<file path="config.mk">
export PLATFORM = ihp-sg13g2
export DESIGN_NAME = multi_dataflow_engine_kernel
export DESIGN_NICKNAME = d
export VERILOG_FILES = /design/src/rtl/multi_dataflow_engine_kernel.sv
export SDC_FILE = /design/constraint.sdc
export NUM_CORES = 2
export LEC_CHECK = 0
export ABC_AREA = 0
export BUFFER_PORTS_ARGS = -buffer_cell sg13g2_buf_1
export CELL_PAD_IN_SITES_DETAIL_PLACEMENT = 1
export CELL_PAD_IN_SITES_GLOBAL_PLACEMENT = 2
export CORE_MARGIN = 20
export CORE_UTILIZATION = 36
export CTS_CLUSTER_DIAMETER = 80
export DETAILED_ROUTE_END_ITERATION = 8
export PLACE_DENSITY = 0.77
export SETUP_SLACK_MARGIN = 0.4
export SLEW_MARGIN = 25
export SYNTH_ARGS = -nofsm -noshare
export SYNTH_HDL_FRONTEND = slang
export SYNTH_SLANG_ARGS = --single-unit
export TNS_END_PERCENT = 10
</file>
<file path="constraint.sdc">
create_clock -name clk_i -period 3.45 [get_ports clk_i]
set_clock_uncertainty 0.1 [all_clocks]
set_input_delay 0 -clock clk_i [delete_from_list [all_inputs] [get_ports clk_i]]
set_output_delay 0 -clock clk_i [all_outputs]
set_load 0.01 [all_outputs]
</file>
<file path="src/rtl/multi_dataflow_engine_kernel.sv">
// Engine-side join kernel: three operand streams in, one result stream out.
// Two-stage stall-all pipeline with a selectable arithmetic op per job.
module multi_dataflow_engine_kernel #(
   parameter int DATA_WIDTH = 32,
   parameter int CNT_WIDTH  = 16
) (
   input  logic                    clk_i,
   input  logic                    rst_i,
   input  logic                    clear_i,
   input  logic                    enable_i,
   input  logic                    start_i,
   input  logic [CNT_WIDTH-1:0]    len_i,
   input  logic [1:0]              op_i,
   input  logic [DATA_WIDTH-1:0]   in0_data_i,
   input  logic [DATA_WIDTH-1:0]   in1_data_i,
   input  logic [DATA_WIDTH-1:0]   in2_data_i,
   input  logic                    in0_valid_i,
   input  logic                    in1_valid_i,
   input  logic                    in2_valid_i,
   output logic                    in0_ready_o,
   output logic                    in1_ready_o,
   output logic                    in2_ready_o,
   output logic [DATA_WIDTH-1:0]   out_data_o,
   output logic [DATA_WIDTH/8-1:0] out_strb_o,
   output logic                    out_valid_o,
   input  logic                    out_ready_i,
   output logic                    busy_o,
   output logic                    done_o,
   output logic [CNT_WIDTH-1:0]    cnt_o
);

   typedef enum logic [1:0] {
      ST_IDLE,
      ST_RUN,
      ST_DONE
   } state_t;

   localparam logic [1:0] OP_ADD3 = 2'b00;
   localparam logic [1:0] OP_MAC  = 2'b01;
   localparam logic [1:0] OP_SUB  = 2'b10;
   localparam logic [1:0] OP_MAX3 = 2'b11;

   localparam logic [CNT_WIDTH-1:0] CNT_ONE =
      {{(CNT_WIDTH-1){1'b0}}, 1'b1};

   state_t                r_state;
   logic                  r_busy;
   logic                  r_done;
   logic [CNT_WIDTH-1:0]  r_len;
   logic [1:0]            r_op;
   logic [CNT_WIDTH-1:0]  r_in_cnt;
   logic [CNT_WIDTH-1:0]  r_out_cnt;

   logic                  r_v1;
   logic [DATA_WIDTH-1:0] r_p1;
   logic [DATA_WIDTH-1:0] r_c1;
   logic                  r_out_valid;
   logic [DATA_WIDTH-1:0] r_out_data;

   logic                  w_adv;
   logic                  w_all_valid;
   logic                  w_room;
   logic                  w_fire;
   logic                  w_out_hs;
   logic                  w_last;
   logic                  w_is_mac;
   logic                  w_is_sub;
   logic                  w_is_max;
   logic [DATA_WIDTH-1:0] w_mul;
   logic [DATA_WIDTH-1:0] w_p1;
   logic [DATA_WIDTH-1:0] w_res;

   // Stall-all advance, join condition and output handshake.
   assign w_adv       = enable_i & (~r_out_valid | out_ready_i);
   assign w_all_valid = in0_valid_i & in1_valid_i & in2_valid_i;
   assign w_room      = (r_in_cnt < r_len);
   assign w_fire      = (r_state == ST_RUN) & w_room
                      & w_all_valid & w_adv;
   assign w_out_hs    = r_out_valid & out_ready_i & enable_i;
   assign w_last      = ((r_out_cnt + CNT_ONE) == r_len);

   // Op decode from the job-latched op (ADD3 is the fallback).
   assign w_is_mac = (r_op == OP_MAC);
   assign w_is_sub = (r_op == OP_SUB);
   assign w_is_max = (r_op == OP_MAX3);

   assign w_mul = in0_data_i * in1_data_i;

   // Stage 1 operator on a/b.
   always_comb begin
      w_p1 = in0_data_i + in1_data_i;
      unique case (1'b1)
         w_is_mac: w_p1 = w_mul;
         w_is_sub: w_p1 = in0_data_i - in1_data_i;
         w_is_max: w_p1 = ($signed(in0_data_i) > $signed(in1_data_i))
                        ? in0_data_i : in1_data_i;
         default:  w_p1 = in0_data_i + in1_data_i;
      endcase
   end

   // Stage 2 combine of the partial result with c.
   always_comb begin
      w_res = r_p1 + r_c1;
      unique case (1'b1)
         w_is_sub: w_res = r_p1 - r_c1;
         w_is_max: w_res = ($signed(r_p1) > $signed(r_c1))
                         ? r_p1 : r_c1;
         default:  w_res = r_p1 + r_c1;
      endcase
   end

   // Pipeline registers; everything moves together on adv.
   always_ff @(posedge clk_i or posedge rst_i) begin
      if (rst_i) begin
         r_v1        <= 1'b0;
         r_p1        <= '0;
         r_c1        <= '0;
         r_out_valid <= 1'b0;
         r_out_data  <= '0;
      end else if (clear_i) begin
         r_v1        <= 1'b0;
         r_p1        <= '0;
         r_c1        <= '0;
         r_out_valid <= 1'b0;
         r_out_data  <= '0;
      end else if (w_adv) begin
         r_v1        <= w_fire;
         r_p1        <= w_p1;
         r_c1        <= in2_data_i;
         r_out_valid <= r_v1;
         r_out_data  <= r_v1 ? w_res : '0;
      end
   end

   // Job FSM with element counters and registered status flags.
   always_ff @(posedge clk_i or posedge rst_i) begin
      if (rst_i) begin
         r_state   <= ST_IDLE;
         r_busy    <= 1'b0;
         r_done    <= 1'b0;
         r_len     <= '0;
         r_op      <= '0;
         r_in_cnt  <= '0;
         r_out_cnt <= '0;
      end else if (clear_i) begin
         r_state   <= ST_IDLE;
         r_busy    <= 1'b0;
         r_done    <= 1'b0;
         r_len     <= '0;
         r_op      <= '0;
         r_in_cnt  <= '0;
         r_out_cnt <= '0;
      end else begin
         if (w_fire) begin
            r_in_cnt <= r_in_cnt + CNT_ONE;
         end
         if (w_out_hs) begin
            r_out_cnt <= r_out_cnt + CNT_ONE;
         end
         unique case (r_state)
            ST_IDLE: begin
               if (start_i && enable_i) begin
                  r_len     <= len_i;
                  r_op      <= op_i;
                  r_in_cnt  <= '0;
                  r_out_cnt <= '0;
                  if (len_i != '0) begin
                     r_state <= ST_RUN;
                     r_busy  <= 1'b1;
                  end else begin
                     r_state <= ST_DONE;
                     r_done  <= 1'b1;
                  end
               end
            end
            ST_RUN: begin
               if (w_out_hs && w_last) begin
                  r_state <= ST_DONE;
                  r_busy  <= 1'b0;
                  r_done  <= 1'b1;
               end
            end
            ST_DONE: begin
               r_state <= ST_IDLE;
               r_done  <= 1'b0;
            end
            default: begin
               r_state <= ST_IDLE;
               r_busy  <= 1'b0;
               r_done  <= 1'b0;
            end
         endcase
      end
   end

   assign in0_ready_o = w_fire;
   assign in1_ready_o = w_fire;
   assign in2_ready_o = w_fire;

   assign out_data_o  = r_out_data;
   assign out_valid_o = r_out_valid;
   assign out_strb_o  = {(DATA_WIDTH/8){r_out_valid}};
   assign busy_o      = r_busy;
   assign done_o      = r_done;
   assign cnt_o       = r_out_cnt;

endmodule

</file>
==> impl_metrics.csv <==
group,metric,value,unit
sta,setup_slack,-558,ps
synth,syn_area_per_cell,11.1,µm²
synth,yosys.cell_types.count,38,
synth,synth_area_leaders,"xnor2_1, nand2_1, dfrbpq_1",
sta,slew_headroom,83.9,%
route,drc,0,
cts,cts_root_buf,"buf_16",
setup_path,crit_family,"buffers and inverters",
sta,rsz0062_at_grt,"true",
route,antenna_left,0,
job,maxCapViolCount,0,
min_path,min_path_type,"primary input to register",
status,outcome,"finished with violations",
placement,routabilityCongestion,0.491,
setup_path,r2r_end,"out_data_o[31]$_DFFE_PP0P_",
synth,syn_area,67800,µm²
sta,timing.fmax,250,MHz
floorplanning,design.core.area,187000,µm²
synth,syn_inst,6096,
synth,synth_top_area_share,16.9,%
synth,synth_nets,6219,
power,p_sw,19.3,mW
setup_path,reg2reg_slack,20,ps
sta,drv_slew,0,
floorplanning,tap_cells,0,
setup_path,worstPathArrival,4060,ps
setup_path,endpoint_kind,"register",
route,wl_per_cell,26.9,µm
global_routing,antenna_found_initial,0,
sta,fin_crit,4010,ps
cts,numCtsBuffers,49,
route,avgViaCountPerCell,5.88,
cts,clkTransAtPathRegs,20,ps
setup_path,cp-endpoint,"r_p1[9]$_DFFE_PP0P_",
global_routing,grt_overflow,0,
power,leakagePower,5840,nW
sta,hold_viol_final,0,
setup_path,slowest_delay,190,ps
synth,ys.flop_type,"dfrbpq_1",
synth,seq_area_frac_synth,11.0,%
setup_path,worst-setup-path-type,"primary input to register",
min_path,hold_depth,7,
global_routing,grt_pass1_wl,327,mm
final_layout,nNetsFinal,8124,
power,power.share.clock,7.0,%
setup_path,worstPathMaxFanout,5,
floorplanning,dieArea,225000,µm²
setup_path,critPathBufInv,30,
setup_path,cpMaxStageDelayCell,"xor2_1",
setup_path,ff2ff_path_depth,23,
synth,synth-seq-cells,152,
final_layout,layout_common_cells,"buf_1, nand2_1, xnor2_1, o21ai_1, nor2_1",
global_routing,globalRoutemetal2Util,30.6,%
route,drt_wl_total,216,mm
synth,yosysWarnings,1,
cts,worstSkewPairLatency,310,ps
placement,dp_hpwl,180,mm
final_layout,layout.cells.non_filler,8007,
cts,tritoncts,"done",
setup_path,start_kind,"primary input",
floorplanning,die_y,474,µm
power,power_frac_comb,86.6,%
setup_path,r2r_start,"r_c1[0]$_DFFE_PP0P_",
setup_path,cp.depth,44,
sta,min_period_over_period,116,%
placement,port_buffers,180,
power,p_total,40.6,mW
final_layout,drive_gt1_share,8.60,%
global_routing,gr-usage-metal3,18.4,%
global_routing,grt_max_degree,17,
synth,synth_area_leader_cell,"xnor2_1",
route,vias,47100,
status,violations,"max-fanout violations, negative setup slack",
final_layout,diodes,0,
setup_path,critPathMostFrequentCell,"buf_2",
cts,cts_sinks,152,
floorplanning,die_x,474,µm
global_routing,busiest_layer,"Metal2",
sta,tightest_slew,405,ps
power,powerDensity,467,nW/µm²
global_routing,grtUsageTotal,12.0,%
power,ir_worst_vdd,112,mV
cts,cts_buffer_depth,3,
setup_path,startpoint,"in0_data_i[4]",
route,drt_pass1_iterations,5,
power,sw_frac_of_total,47.6,%
floorplanning,num_rows,114,
route,drt_iter0_drc,2379,
final_layout,layout_commonest_cell,"buf_1",
final_layout,area_growth,28.2,%
sta,hold_ws,76.7,ps
placement,post-place-ws,-1020,ps
cts,h-tree-depth,5,
placement,place_area,79600,µm²
placement,place_inst,7634,
floorplanning,ios,181,
power,p_int,21.3,mW
sta,setup_viol,32,
global_routing,first_global_vias,47000,
floorplanning,initial_utilization,36.3,%
setup_path,worst_ep_required_time,3500,ps
sta,drv_fanout,1,
final_layout,finalInstanceArea,87000,µm²
power,seqPwrFrac,6.5,%
global_routing,grtUsagemetal4,0.246,%
[stage by stage]
| stage | TNS [ps] | utilization, % |
|---|---|---|
| final | -7090 | 46.6 |
| after global routing | -16270 | 46.6 |
| after CTS | -4160 | 45.9 |
| after detailed placement | -25490 | 42.6 |
| after global placement | -21450 | 42.6 |
| after floorplan | -592 | - |
[repair_timing]
item | 4_1_cts | 5_1_grt
pin swaps | 272 | 161
setup endpoints to repair | 70 | 74
resized for setup | 224 | 113
hold endpoints to repair | 58 | 14
hold buffers | 58 | 3
setup buffers | 198 | 57
[area by class of cell]
type	instances	area, µm²
clock inverters	8	43.5
clock buffers	49	2220
repair buffers	2534	23500
multi-input cells	5101	52800
flip-flops and latches	152	7460
inverters	163	894
fillers	14800	99800
[how the worst min path moves through the flow]
| stage | start | endpoint | slack [ps] |
|---|---|---|---|
| after floorplan | in2_data_i[0] | r_c1[0]$_DFFE_PP0P_ | 6 |
| after detailed placement | in2_data_i[3] | r_c1[3]$_DFFE_PP0P_ | 70 |
| final | in2_valid_i | r_in_cnt[1]$_DFF_PP0_ | 80 |
| after CTS | enable_i | cnt_o[3]$_DFF_PP0_ | 5 |
| after global routing | in2_valid_i | r_in_cnt[1]$_DFF_PP0_ | 0.5 |
| after global placement | in2_data_i[26] | r_c1[26]$_DFFE_PP0P_ | 70 |
[state kept, by name, summed over array words and instances, names as in the netlist]
name	count
r_in_cnt	16
out_data_o	32
r_len	16
r_c1	32
r_p1	32
r_v1	1
cnt_o	16
r_state	2
out_valid_o	1
r_op	2
done_o	1
busy_o	1
[cell families (layout without fill, tap and decap cells)]
group	after synthesis	after routing	share of synthesized area, %
buf+inv	843	2754	12.0
xor+xnor	1051	1051	22.5
mux	91	91	2.44
flops	152	152	11.0
compound gates	1326	1326	19.8
simple gates	2633	2633	32.3
[Yosys cell counts (96+ instances only)]
cell and number:
xor2_1 263, xnor2_1 788, nand3_1 135, nand2_1 1083, nor2_1 500, a21oi_1 361, nand2b_1 114, a21o_1 140
nor3_1 133, dfrbpq_1 152, a221oi_1 96, and2_1 148, inv_1 161, or2_1 120, nand4_1 124, buf_1 431
a22oi_1 178, o21ai_1 542
[power by group through the flow]
stage          clock (mW)  sequential, mW  combinational [mW]
3_3_place_gp            0            2.63                31.3
3_5_place_dp            0            2.63                32.4
4_1_cts              2.84            2.62                34.1
5_1_grt              2.94            2.64                38.5
6_report             2.83            2.62                35.1
2_1_floorplan           0            2.56                20.0
[worst min-delay path: cells and delay by family]
| family | cells | cell delay, ps |
|---|---|---|
| AND/OR/NAND/NOR | 4 | 270 |
| XOR/XNOR | 1 | 70 |
| AO/OA/AOI/OAI | 1 | 60 |
| buffers and inverters | 1 | 50 |
[layer usage]
metal	routed length (µm)	part of all wire, %
Metal5	52	0.024
Metal4	7630	3.5
Metal3	90700	42
Metal2	117000	54
(Power assumes the default switching activity.)
